**config.mk**
```make
export PLATFORM = asap7
export DESIGN_NAME = spi_target_mem
export DESIGN_NICKNAME = d
export VERILOG_FILES = /design/src/rtl/spi_target_pkg.sv /design/src/rtl/spi_target_sync.sv /design/src/rtl/spi_target_mem.sv
export SDC_FILE = /design/constraint.sdc
export NUM_CORES = 1
export LEC_CHECK = 0
export BUFFER_PORTS_ARGS = -buffer_cell BUFx2_ASAP7_75t_R
export CORE_ASPECT_RATIO = 0.9
export CORE_MARGIN = 1
export CORE_UTILIZATION = 35
export CORNER = TC
export DETAILED_ROUTE_END_ITERATION = 7
export GPL_ROUTABILITY_DRIVEN = 0
export PLACE_DENSITY = 0.52
export SLEW_MARGIN = 30
export SYNTH_ARGS = -nofsm -noshare
export SYNTH_HDL_FRONTEND = slang
export SYNTH_SLANG_ARGS = --single-unit
```
**constraint.sdc**
```tcl
# times in ps, capacitances in fF
create_clock -name wb_clk_i -period 430 [get_ports wb_clk_i]
set_clock_uncertainty 5 [all_clocks]
set_input_delay 21.5 -clock wb_clk_i [delete_from_list [all_inputs] [get_ports wb_clk_i]]
set_output_delay 21.5 -clock wb_clk_i [all_outputs]
set_load 1 [all_outputs]
```
**src/rtl/spi_target_pkg.sv**
```systemverilog
// Shared constants and FSM state type for the SPI mode-0 memory target.
package spi_target_pkg;

    localparam logic [7:0] OP_READ  = 8'h03;
    localparam logic [7:0] OP_WRITE = 8'h02;
    localparam logic [7:0] OP_RDID  = 8'h9F;

    localparam int unsigned SYNC_DEPTH = 2;

    typedef enum logic [2:0] {
        ST_IDLE   = 3'd0,
        ST_CMD    = 3'd1,
        ST_ADDR   = 3'd2,
        ST_RDATA  = 3'd3,
        ST_WDATA  = 3'd4,
        ST_IGNORE = 3'd5
    } state_e;

endpackage

```
**src/rtl/spi_target_sync.sv**
```systemverilog
// Oversampling front end: synchronises SCLK, CS and MOSI into the system clock
// domain and derives SCLK rise/fall and CS fall strobes.
module spi_target_sync
    import spi_target_pkg::*;
(
    input  logic clk,
    input  logic rst_n,
    input  logic spi_clk_i,
    input  logic spi_cs_i,
    input  logic spi_mosi_i,
    output logic sclk_rise,
    output logic sclk_fall,
    output logic cs_n,
    output logic cs_fall,
    output logic mosi
);

    logic [SYNC_DEPTH-1:0] sclk_sr;
    logic [SYNC_DEPTH-1:0] cs_sr;
    logic [SYNC_DEPTH-1:0] mosi_sr;
    logic                  sclk_d;
    logic                  cs_d;

    // CS stages reset to "asserted" so a CS held low through reset never
    // looks like a fresh falling edge; only a real high->low restarts a transfer.
    always_ff @(posedge clk or negedge rst_n) begin
        if (!rst_n) begin
            sclk_sr <= '0;
            cs_sr   <= '0;
            mosi_sr <= '0;
            sclk_d  <= 1'b0;
            cs_d    <= 1'b0;
        end else begin
            sclk_sr <= {sclk_sr[SYNC_DEPTH-2:0], spi_clk_i};
            cs_sr   <= {cs_sr[SYNC_DEPTH-2:0], spi_cs_i};
            mosi_sr <= {mosi_sr[SYNC_DEPTH-2:0], spi_mosi_i};
            sclk_d  <= sclk_sr[SYNC_DEPTH-1];
            cs_d    <= cs_sr[SYNC_DEPTH-1];
        end
    end

    assign sclk_rise = sclk_sr[SYNC_DEPTH-1] & ~sclk_d;
    assign sclk_fall = ~sclk_sr[SYNC_DEPTH-1] & sclk_d;
    assign cs_n      = cs_sr[SYNC_DEPTH-1];
    assign cs_fall   = cs_d & ~cs_sr[SYNC_DEPTH-1];
    assign mosi      = mosi_sr[SYNC_DEPTH-1];

endmodule

```
**src/rtl/spi_target_mem.sv**
```systemverilog
// SPI mode-0 target emulating a 2^ADDR_W byte SRAM (READ/WRITE, optional RDID).
// Optional RDID command is enabled by defining SPI_TARGET_RDID_EN.
module spi_target_mem
    import spi_target_pkg::*;
#(
    parameter int unsigned ADDR_W    = 4,
    parameter logic [7:0]  DEVICE_ID = 8'hA5
) (
    input  logic              wb_clk_i,
    input  logic              wb_rst_n_i,
    input  logic              spi_clk_i,
    input  logic              spi_cs_i,
    input  logic              spi_mosi_i,
    output logic              spi_miso_o,
    output logic              spi_miso_oeb_o,
    output logic              wr_stb_o,
    output logic [ADDR_W-1:0] wr_addr_o,
    output logic [7:0]        wr_data_o,
    output logic              busy_o,
    output logic              err_o
);

    localparam int unsigned DEPTH = 2 ** ADDR_W;

    logic sclk_rise;
    logic sclk_fall;
    logic cs_n;
    logic cs_fall;
    logic mosi;

    spi_target_sync u_sync (
        .clk        (wb_clk_i),
        .rst_n      (wb_rst_n_i),
        .spi_clk_i  (spi_clk_i),
        .spi_cs_i   (spi_cs_i),
        .spi_mosi_i (spi_mosi_i),
        .sclk_rise  (sclk_rise),
        .sclk_fall  (sclk_fall),
        .cs_n       (cs_n),
        .cs_fall    (cs_fall),
        .mosi       (mosi)
    );

    state_e            state;
    state_e            state_nx;
    logic [2:0]        bit_cnt;
    logic [2:0]        out_cnt;
    logic [6:0]        shift_in;
    logic [7:0]        shift_out;
    logic [ADDR_W-1:0] ptr;
    logic              is_write;
    logic              is_rdid;
    logic [7:0]        mem [DEPTH];

    logic [7:0]        byte_in;
    logic              byte_done;
    logic              op_bad;

    assign byte_in   = {shift_in, mosi};
    assign byte_done = sclk_rise && (bit_cnt == 3'd7);

    always_ff @(posedge wb_clk_i or negedge wb_rst_n_i) begin
        if (!wb_rst_n_i) begin
            state <= ST_IDLE;
        end else begin
            state <= state_nx;
        end
    end

    always_comb begin
        state_nx = state;
        op_bad   = 1'b0;
        unique case (state)
            ST_IDLE: begin
                if (cs_fall) state_nx = ST_CMD;
            end
            ST_CMD: begin
                if (byte_done) begin
                    if (byte_in == OP_READ || byte_in == OP_WRITE) begin
                        state_nx = ST_ADDR;
                    end
`ifdef SPI_TARGET_RDID_EN
                    else if (byte_in == OP_RDID) begin
                        state_nx = ST_RDATA;
                    end
`endif
                    else begin
                        state_nx = ST_IGNORE;
                        op_bad   = 1'b1;
                    end
                end
            end
            ST_ADDR: begin
                if (byte_done) state_nx = is_write ? ST_WDATA : ST_RDATA;
            end
            ST_RDATA, ST_WDATA, ST_IGNORE: begin
                state_nx = state;
            end
            default: state_nx = ST_IDLE;
        endcase
        // CS release wins over everything, but the datapath still commits a
        // byte completing in this same cycle because it keys off current state.
        if (state != ST_IDLE && cs_n) state_nx = ST_IDLE;
    end

    always_ff @(posedge wb_clk_i or negedge wb_rst_n_i) begin
        if (!wb_rst_n_i) begin
            bit_cnt   <= '0;
            out_cnt   <= '0;
            shift_in  <= '0;
            shift_out <= '0;
            ptr       <= '0;
            is_write  <= 1'b0;
            is_rdid   <= 1'b0;
            wr_stb_o  <= 1'b0;
            wr_addr_o <= '0;
            wr_data_o <= '0;
            err_o     <= 1'b0;
            for (int unsigned i = 0; i < DEPTH; i++) begin
                mem[i] <= '0;
            end
        end else begin
            wr_stb_o <= 1'b0;
            err_o    <= op_bad;
            if (state == ST_IDLE) begin
                bit_cnt   <= '0;
                out_cnt   <= '0;
                shift_in  <= '0;
                shift_out <= '0;
            end else begin
                if (sclk_rise) begin
                    shift_in <= byte_in[6:0];
                    bit_cnt  <= bit_cnt + 3'd1;
                    if (bit_cnt == 3'd7) begin
                        unique case (state)
                            ST_CMD: begin
                                is_write <= (byte_in == OP_WRITE);
`ifdef SPI_TARGET_RDID_EN
                                is_rdid  <= (byte_in == OP_RDID);
`endif
                            end
                            ST_ADDR: begin
                                ptr <= byte_in[ADDR_W-1:0];
                            end
                            ST_WDATA: begin
                                mem[ptr]  <= byte_in;
                                wr_stb_o  <= 1'b1;
                                wr_addr_o <= ptr;
                                wr_data_o <= byte_in;
                                ptr       <= ptr + ADDR_W'(1);
                            end
                            default: ;
                        endcase
                    end
                end
                // First fall in RDATA loads a byte; every 8th fall after reloads.
                if (sclk_fall && state == ST_RDATA) begin
                    out_cnt <= out_cnt + 3'd1;
                    if (out_cnt == 3'd0) begin
                        shift_out <= is_rdid ? DEVICE_ID : mem[ptr];
                        if (!is_rdid) ptr <= ptr + ADDR_W'(1);
                    end else begin
                        shift_out <= {shift_out[6:0], 1'b0};
                    end
                end
            end
        end
    end

    assign spi_miso_oeb_o = (state == ST_IDLE) | cs_n;
    assign spi_miso_o     = (state == ST_RDATA) & ~cs_n & shift_out[7];
    assign busy_o         = (state != ST_IDLE);

endmodule

```
* Yosys cells after proc, flatten, opt, wreduce, memory -nomap -nowiden
Index checks and enable logic that the tools add are counted.
W data, S select, Z words.
** Cells by class
- Reduce and logical (&&, ||, !) cells :: 14
- $lt $le $gt $ge :: 2
- Bitwise logic cells :: 11
- Equality and inequality tests :: 12
- Muxes and demuxes :: 34
- $add $sub $neg :: 3
** Operators by type and width (count)
- $bwmux W128 :: 1
- $mux W8 :: 6
- $bmux W8 S4 :: 1
- $demux W8 S4 :: 1
- $mux W3 :: 10
- $eq A8 B2 Y1 const B :: 2
- $mux W4 :: 4
- $mux W7 :: 2
- $pmux W3 S4 :: 1
- $reduce_and A4 Y1 :: 3
- $eq A3 B3 Y1 const B :: 3
- $ne A3 B3 Y1 const B :: 3
- $pmux W4 S2 :: 1
- $mux W1 :: 7
- $add A3 B1 Y3 const B :: 2
- $eq A3 B2 Y1 const B :: 2
- $logic_not A3 Y1 :: 2
- $and A1 B1 Y1 :: 5
- $ge A5 B5 Y1 const B :: 1
- $lt A5 B1 Y1 const B :: 1
- $not A4 Y5 :: 1
- $add A4 B1 Y4 const B :: 1
- $logic_and A1 B1 Y1 :: 4
- $not A1 Y1 :: 4
- 7 further kinds :: 8
** Word-level totals
- Register bits :: 179
- Logic and storage cells :: 108

* Depth between registers and ports, before layout
Gate-level depths: netlist of run 1.
- Depth after elaboration :: 7
- Mapped depth :: 9

* Modules after synthesis
From an unflattened synthesis of run 1, not the netlist that was laid out.
** Unflattened totals
- Cell total of the unflattened synthesis :: 956
- Area total of the unflattened synthesis :: 140.959 µm²
** Modules (own cells, without submodules)
- spi_target_mem :: seq. area each 64.823 µm², instances 1, cells an instance 938, area each 137.227 µm²
- spi_target_sync :: seq. area each 3.033 µm², instances 1, cells an instance 18, area each 3.732 µm²

* Worst setup path after synthesis of run 1
Ideal clock, no wire load.
- Path kind :: reg-to-reg
- From :: reg state[0]
- To :: reg mem[111] (netlist bit)
- Required time :: 406.2 ps
- Clock period less this slack :: 320.0 ps
- Cell stages (with the launch flop) :: 9
- Path slack :: 110.0 ps
- Arrival :: 296.2 ps
- Path through :: DFFASRHQNx1 -> INVx1 -> OR4x2 -> BUFx6f -> OR4x1 -> BUFx6f -> BUFx12f -> NAND2x1 -> OA21x2
** On the way
- Longest elaborated chain between the ends :: 3
- Elaborated cells on any way between the ends :: 4
- Classes of those cells :: 1 x eq/ne; 1 x bitwise; 2 x reduce/logical
** RTL lines
- start, declared :: line spi_target_mem.sv:44 : state_e state;
- start signal, assigned :: line spi_target_mem.sv:66 : state <= state_nx;
- $logic_not A3 Y1 :: line spi_target_mem.sv:125 : if (state == ST_IDLE) begin
- $not A1 Y1 (no line)
- $reduce_and A4 Y1 (no line) *
- end signal, assigned by index :: line spi_target_mem.sv:146 : mem[ptr] <= byte_in;
- end, declared :: line spi_target_mem.sv:53 : logic [7:0] mem [DEPTH];
Every way passes the cells marked *; elsewhere a longest branch is shown, timed or not.
A chain may end at the register's enable or synchronous reset.

* Final worst setup path of run 1
- From :: reg bit_cnt[0]
- To :: reg mem[28] (netlist bit)
** On the way
- Longest elaborated chain between the ends :: 2
** RTL lines
- start, declared :: line spi_target_mem.sv:46 : logic [2:0] bit_cnt;
- start signal, assigned :: line spi_target_mem.sv:133 : bit_cnt <= bit_cnt + 3'd1;
- $eq A3 B3 Y1 :: line spi_target_mem.sv:134 : if (bit_cnt == 3'd7) begin
- $reduce_and A4 Y1 (no line)
No other way between the ends.

==> results of run 1 <==
## timing repair
item / 4_1_cts / 5_1_grt
resized for setup: 0 / 0
setup buffers: 0 / 0
hold endpoints to repair: 182 / 0
hold buffers: 21 / 0
## cell families after synthesis
family                 Yosys count  synth area share
other                            1          0.000313
flip-flops                     179             0.486
AO/OA/AOI/OAI                  306             0.239
AND/OR/NAND/NOR                290             0.187
XOR/XNOR                         1           0.00115
buffers and inverters          154            0.0866
## per-stage QoR
| step | instance area, um^2 | hold WS, ps | worst slack (ps) | cells | power (uW) |
|---|---|---|---|---|---|
| finish | 154 | 13.7 | 55.9 | 1268 | 1060 |
| global route | 154 | 7.38 | 47.7 | 1268 | 1100 |
| CTS | 153 | 8.19 | 63.0 | 1266 | 1060 |
| detailed placement | 147 | 11.7 | 66.5 | 1213 | 666 |
| global placement | 147 | 11.6 | 67.7 | 1213 | 667 |
| floorplan | 147 | -4.66 | 110 | 1109 | 597 |
## final cells by class
cell class,instances,share of cell area
multi-input cells,597,0.387
tie cells,179,0.0508
well taps,138,0.0261
clock buffers,21,0.0259
repair buffers,74,0.0436
inverters,69,0.0199
flip-flops and latches,179,0.440
clock inverters,11,0.00606
## where the power goes
group | total, uW | internal, uW | switching (uW)
combinational | 335 | 123 | 212
clock | 396 | 202 | 194
sequential | 326 | 309 | 17.5
## synthesized netlist by cell type, drive strengths merged
master,count,area [um^2]
OAI21,2,0.233
OR3,14,1.22
AOI21,10,1.17
AO222,1,0.175
AO33,1,0.146
OA22,1,0.146
OA211,34,3.97
AO211,1,0.233
NOR2,11,0.962
XOR2,1,0.160
OR5,7,0.816
OR4,22,2.27
NAND2,159,13.9
AO21,65,5.69
AO221,7,1.02
TIEHI,1,0.0437
INV,69,3.06
OA221,3,0.700
AND5,2,0.233
AND3,16,1.40
AO32,6,0.700
NAND3,1,0.160
OA21,149,15.2
AND2,46,4.02
AND4,6,0.612
AO31,1,0.233
AOI22,3,0.437
OAI22,10,1.46
AO22,7,0.919
AOI221,3,0.612
AOI211,1,0.175
DFFASRHQN,179,67.9
OA33,1,0.146
OR2,6,0.525
BUF,85,9.04
## sequential cells by signal, summed over array words and instances, names as in the netlist
register        count
u_sync.cs_sr        2
ptr                 4
wr_stb_o            1
state               3
u_sync.cs_d         1
wr_addr_o           4
is_write            1
u_sync.mosi_sr      2
u_sync.sclk_sr      2
err_o               1
bit_cnt             3
wr_data_o           8
shift_in            7
shift_out           8
out_cnt             3
u_sync.sclk_d       1
mem               128
## routing by layer
layer | vias up | share of wire | track usage
M6 | 0 | 0 | 0
M3 | 383 | 0.47 | 0.148
M4 | 18 | 0.058 | 0.0201
M2 | 5547 | 0.46 | 0.208
M7 | - | 0 | 0
M5 | 0 | 0.0067 | 0.0102
M1 | 3367 | - | -
## tightest hold or removal path, stage by stage
cell and delay (ps):
BUFx2 15, BUFx2 17, BUFx2 17, BUFx2 17, BUFx2 17, BUFx2 17
## path summary, 6_finish.rpt
kind / from / to / slack, ps / depth (start not counted)
worst min-delay path: spi_cs_i / u_sync.cs_sr[0]$_DFF_PN0_ / 14 / 6
worst max-delay path: bit_cnt[0]$_DFFE_PN0P_ / mem[28]$_DFFE_PN0P_ / 56 / 4
max in group asynchronous: wb_rst_n_i / mem[59]$_DFFE_PN0P_ / 268 / 8
worst min register to register: u_sync.mosi_sr[0]$_DFF_PN0_ / u_sync.mosi_sr[1]$_DFF_PN0_ / 39 / 1
min in group asynchronous: wb_rst_n_i / shift_in[3]$_DFFE_PN0P_ / 15 / 7
worst max register to register: bit_cnt[0]$_DFFE_PN0P_ / mem[28]$_DFFE_PN0P_ / 56 / 4
==> metrics.txt, run 1 <==
initial DRC count 196; WL/cell 2.47 um; peak supply drop 5590 uV; WS Path Type reg2reg; largest stage delay on the critical path 113 ps; Core Region 391 um^2; Num CTS Buffers 17; Core Rows 69; first-pass GRT wire length 4.71 mm; vias in the first global route 7,979; Critical Path Slowest Stage Cell OR5x1; total grt overflow 0; register area 67.9 um^2; antenna-violating nets left 0; Worst-Skew Late Latency 88 ps; sequential share of the synthesized area 0.486; synthesized area per cell 0.150 um^2; leakage power 0.122 uW; layout cell share with drive strength beyond 1 0.313; slew margin rel. 0.405; n_diodes 0; worst-path cell chain OR4x1 -> OR5x1 -> NAND2x1 -> OA21x2; Yosys reg bits 179; Slew Limit Fails 0; Clock Path Buffers 2; M3 Wirelength 1.48 mm; clk root buf BUFx4; Initial DRT Pass Iterations 4; CP bufs+invs 0; Distinct cells, synth 41; multi-input logic area 59.7 um^2; worst-margin pin slew 190 ps; RSZ-0062 raised after global routing no; final-report hold violation count 0; Ports 22; most frequent cells in the layout DFFASRHQNx1, TIEHIx1, NAND2x1; Power Density 6860 mW/mm^2; Vias 9,315; Starting Density 0.357; Die ar. 483 um^2; Area Growth Syn to Fin 10.3%; clock-pin transition on the worst setup and hold timing paths 17 ps; Via density 7.35; CP endpoint kind register; DRT Wirelength 3.13 mm; final net count 1,122; M4 wirelength from detailed routing 181 um; CTS tree built; htree depth 4; Setup TNS 0 ps; Top Family by Delay on Critical Path simple AND/OR/NAND/NOR gates; DRC 0; final worst-path cycle share 0.870; fin util 0.394; pin count of the biggest net entering global routing 179; highest net fanout along the worst path 18; DRT M2 WL 1.45 mm; Post-Synthesis Cells 931; Fill cells 1,940; Cell Area, Synth 140 um^2; Chip Width 23.1 um; Worst EP arrival 436 ps; Detail Placement HPWL 1.91 mm; gr usage total 0.0788; IO buf count 21; Ys Warns 1; Peak Freq 2.67 GHz; Die Y 21.0 um; final setup vio count 0; critical path launch point type register; Sink Count 179; status completed; total of max-cap violations 0; CP required 492 ps; Hold WC Path Type in2reg; Final min period 374 ps
No activity file was read; power rests on OpenSTA's default activity.
==> inputs of run 2 (changes only) <==
- PLACE_DENSITY: 0.52 -> default
==> metrics.txt, run 2 (same netlist as run 1, synthesis figures left out) <==
Setup TNS 0 ps; FF-to-FF Start state[0]$_DFFE_PN0P_; Chip Width 23.1 um; initial DRC count 234; n_diodes 0; Reg with most FFs mem; RSZ-0062 raised after global routing no; WL/cell 2.40 um; CP bufs+invs 1; Die ar. 483 um^2; Power Density 6840 mW/mm^2; M2 layer usage reported by global route 0.198; layout cell share with drive strength beyond 1 0.303; total grt overflow 0; Num CTS Buffers 17; M3 Usage GRT 0.145; Top Family by Delay on Critical Path simple AND/OR/NAND/NOR gates; first-pass GRT wire length 4.59 mm; Vias 9,347; Initial DRT Pass Iterations 3; Core Rows 69; final std cells w/o fill 1,251; vias in the first global route 7,996; PostCTS Resize Cnt 0; Area Growth Syn to Fin 9.02%; final worst-path cycle share 0.888; highest net fanout along the worst path 17; DRC 0; DRT M2 WL 1.30 mm; Largest register FFs 128; critical path launch point type register; Clock Path Buffers 2; htree depth 4; CP required 491 ps; post-CTS setup buffers 0; worst-margin pin slew 194 ps; IO buf count 21; most frequent cells in the layout DFFASRHQNx1, TIEHIx1, NAND2x1; clock-pin transition on the worst setup and hold timing paths 19 ps; Ports 22; Core Region 391 um^2; Final min period 382 ps; CTS tree built; Peak Freq 2.62 GHz; total of max-cap violations 0; pin count of the biggest net entering global routing 72; Via density 7.47; Worst-Skew Late Latency 88 ps; largest stage delay on the critical path 109 ps; Critical Path Slowest Stage Cell OR5x1; CTS Hold Bufs 19; gr usage total 0.0762; worst-path cell chain INVx1 -> OR4x2 -> OR5x1 -> NAND2x1 -> OA21x2; final-report hold violation count 6; final setup vio count 0; peak supply drop 5610 uV; FF-to-FF setup slack 48 ps; gr busiest metal M2; leakage power 0.118 uW; Starting Density 0.357; slew margin rel. 0.395; antenna-violating nets left 0; M4 wirelength from detailed routing 265 um; worst reg2reg path depth 5; final net count 1,108; M3 Wirelength 1.42 mm; Slew Limit Fails 0; Die Y 21.0 um; Sink Count 179; worst reg2reg endpoint mem[6]$_DFFE_PN0P_; Hold WC Path Type in2async; CP endpoint kind register; Worst EP arrival 443 ps; WS Path Type reg2reg; Detail Placement HPWL 1.89 mm; Cell Count Post-Placement 1,203; final hold slack -4.51 ps; M4 Use GR 0.0196; largest registers mem (128), shift_out (8), wr_data_o (8); status complete, but fails checks; DRT Wirelength 3.00 mm; total power 1040 uW; failing checks negative hold slack; clk root buf BUFx4
run 2: through the flow:
step / instance area, um^2 / util / setup slack [ps]
6_report: 152 / 0.389 / 48.0
5_1_grt: 152 / 0.389 / 40.8
4_1_cts: 152 / 0.389 / 55.9
3_5_place_dp: 146 / 0.373 / 59.1
3_3_place_gp: 146 / 0.373 / 63.9
2_1_floorplan: 147 / - / 110
run 2: per-layer routing:
metal  vias to the layer above  share of wire
M7                           -              0
M6                           0              0
M5                           0         0.0077
M4                          22          0.088
M3                         512           0.47
M2                        5477           0.43
M1                        3336              -
run 2: report_power, final:
group,internal (uW),switching (uW)
Combinational,116,206
Clock,195,194
Sequential,309,22.8
run 2: worst reg2reg max path, delay by kind of cell (launching register included):
family	cells	stage delay, ps
AO/OA/AOI/OAI	1	25
flip-flops	1	79
buffers and inverters	1	32
AND/OR/NAND/NOR	3	220
run 2: how the worst max path moves through the flow:
| stage | slack (ps) | to | cells past startpoint | from |
|---|---|---|---|---|
| global route | 41 | mem[11]$_DFFE_PN0P_ | 5 | state[0]$_DFFE_PN0P_ |
| global placement | 64 | mem[6]$_DFFE_PN0P_ | 5 | state[0]$_DFFE_PN0P_ |
| detailed placement | 59 | mem[6]$_DFFE_PN0P_ | 5 | state[0]$_DFFE_PN0P_ |
| CTS | 56 | mem[6]$_DFFE_PN0P_ | 5 | state[0]$_DFFE_PN0P_ |
| floorplan | 110 | mem[111]$_DFFE_PN0P_ | 8 | state[0]$_DFFE_PN0P_ |
| finish | 48 | mem[6]$_DFFE_PN0P_ | 5 | state[0]$_DFFE_PN0P_ |
run 2: area by class of cell:
| class | count | area [um^2] |
|---|---|---|
| Clock buffer | 19 | 3.78 |
| Clock inverter | 10 | 1.15 |
| Fill cell | 1862 | 239 |
| Inverter | 69 | 3.06 |
| Multi-Input combinational cell | 597 | 59.7 |
| Sequential cell | 179 | 67.9 |
| Tap cell | 138 | 4.02 |
| Tie cell | 179 | 7.83 |
| Timing Repair Buffer | 60 | 4.90 |
==> inputs of run 3 (changes only) <==
- RECOVER_POWER: default -> 25
==> metrics.txt, run 3 (same netlist as run 1, synthesis figures left out) <==
Via density 7.49; NetSw 423 uW; slew margin rel. -0.153; Core Region 391 um^2; Final min period 382 ps; most frequent cells in the layout DFFASRHQNx1, TIEHIx1, NAND2x1; final-report hold violation count 0; part of the power in registers 0.318; Chip Width 23.1 um; combinational power share 0.308; RSZ-0062 raised after global routing no; Top Family by Delay on Critical Path simple AND/OR/NAND/NOR gates; WS Path Type reg2reg; Die ar. 483 um^2; Vias 9,367; CP required 491 ps; post-CTS setup buffers 0; clock-pin transition on the worst setup and hold timing paths 17 ps; htree depth 4; CP endpoint kind register; Critical Path Slowest Stage Cell OR5x1; CTS Hold Bufs 19; final setup vio count 0; first-pass GRT wire length 4.59 mm; final std cells w/o fill 1,251; total grt overflow 0; Largest register FFs 128; WL/cell 2.41 um; highest net fanout along the worst path 17; Num CTS Buffers 17; DRT Wirelength 3.02 mm; Hold WC Path Type in2reg; pin count of the biggest net entering global routing 72; final worst-path cycle share 0.888; Initial DRT Pass Iterations 4; Starting Density 0.357; Setup TNS 0 ps; final net count 1,108; PostCTS Resize Cnt 0; Cell Count Post-Placement 1,203; cell area after layout 152 um^2; DRC 0; initial DRC count 289; Clk pwr share 0.374; Power Density 6850 mW/mm^2; Die Y 21.0 um; vias in the first global route 7,996; gr usage total 0.0762; final hold slack 14.8 ps; n_diodes 0; M4 wirelength from detailed routing 265 um; largest stage delay on the critical path 109 ps; M3 Wirelength 1.43 mm; Slew Limit Fails 72; Core Rows 69; Sw Ratio 0.406; Area Growth Syn to Fin 8.88%; Clock Path Buffers 2; Worst EP arrival 443 ps; CTS tree built; antenna-violating nets left 0; status complete, but fails checks; failing checks max-slew violations; leakage power 0.118 uW; Peak Freq 2.62 GHz; Detail Placement HPWL 1.89 mm; total of max-cap violations 0; IO buf count 21; peak supply drop 5590 uV; CP bufs+invs 1; Sink Count 179; Worst-Skew Late Latency 88 ps; largest registers mem (128), shift_out (8), wr_data_o (8); clk root buf BUFx4; Reg with most FFs mem; Ports 22; Pint 619 uW; Post-DP Area 146 um^2; worst-margin pin slew 369 ps; critical path launch point type register; DRT M2 WL 1.30 mm; layout cell share with drive strength beyond 1 0.303; worst-path cell chain INVx1 -> OR4x2 -> OR5x1 -> NAND2x1 -> OA21x2
run 3: worst register-to-register path, stage delays in order (launching register included):
cell         delay, ps
DFFASRHQNx1         78
INVx1               32
OR4x2               73
OR5x1              114
NAND2x1             33
OA21x2              26
run 3: cell type report:
type | instances | area, um^2
clock buffer | 19 | 3.78
timing repair buffer | 60 | 4.71
clock inverter | 10 | 1.15
tap | 138 | 4.02
inverter | 69 | 3.06
fill | 1863 | 239
tie | 179 | 7.83
sequential | 179 | 67.9
multi-input combinational | 597 | 59.7
run 3: final timing paths:
kind / cells past startpoint / slack (ps) / end / startpoint
setup reg to reg: 5 / 48 / mem[6]$_DFFE_PN0P_ / state[0]$_DFFE_PN0P_
setup / recovery: 5 / 48 / mem[6]$_DFFE_PN0P_ / state[0]$_DFFE_PN0P_
min in group asynchronous: 5 / 28 / u_sync.sclk_sr[0]$_DFF_PN0_ / wb_rst_n_i
hold reg to reg: 1 / 37 / u_sync.mosi_sr[1]$_DFF_PN0_ / u_sync.mosi_sr[0]$_DFF_PN0_
hold / removal: 6 / 15 / u_sync.sclk_sr[0]$_DFF_PN0_ / spi_clk_i
max in group asynchronous: 5 / 261 / mem[74]$_DFFE_PN0P_ / wb_rst_n_i
run 3: power groups by stage:
stage	clock network [uW]	registers (uW)	logic, uW
after floorplan	0	331	266
after CTS	391	331	323
after detailed placement	0	339	319
after global placement	0	339	320
final	389	331	321
after global routing	406	333	340
run 3: per-stage QoR:
step	util	setup slack (ps)	power, uW
6_report	0.389	48.0	1040
5_1_grt	0.389	40.8	1080
4_1_cts	0.389	55.9	1050
3_5_place_dp	0.373	59.1	658
3_3_place_gp	0.373	63.9	659
2_1_floorplan	-	110	597
run 3: per-layer routing:
layer	track usage	part of all wire	vias to the layer above
M5	0.0107	0.0076	0
M6	0	0	0
M7	0	0	-
M3	0.145	0.47	498
M2	0.198	0.43	5511
M1	-	-	3336
M4	0.0196	0.088	22
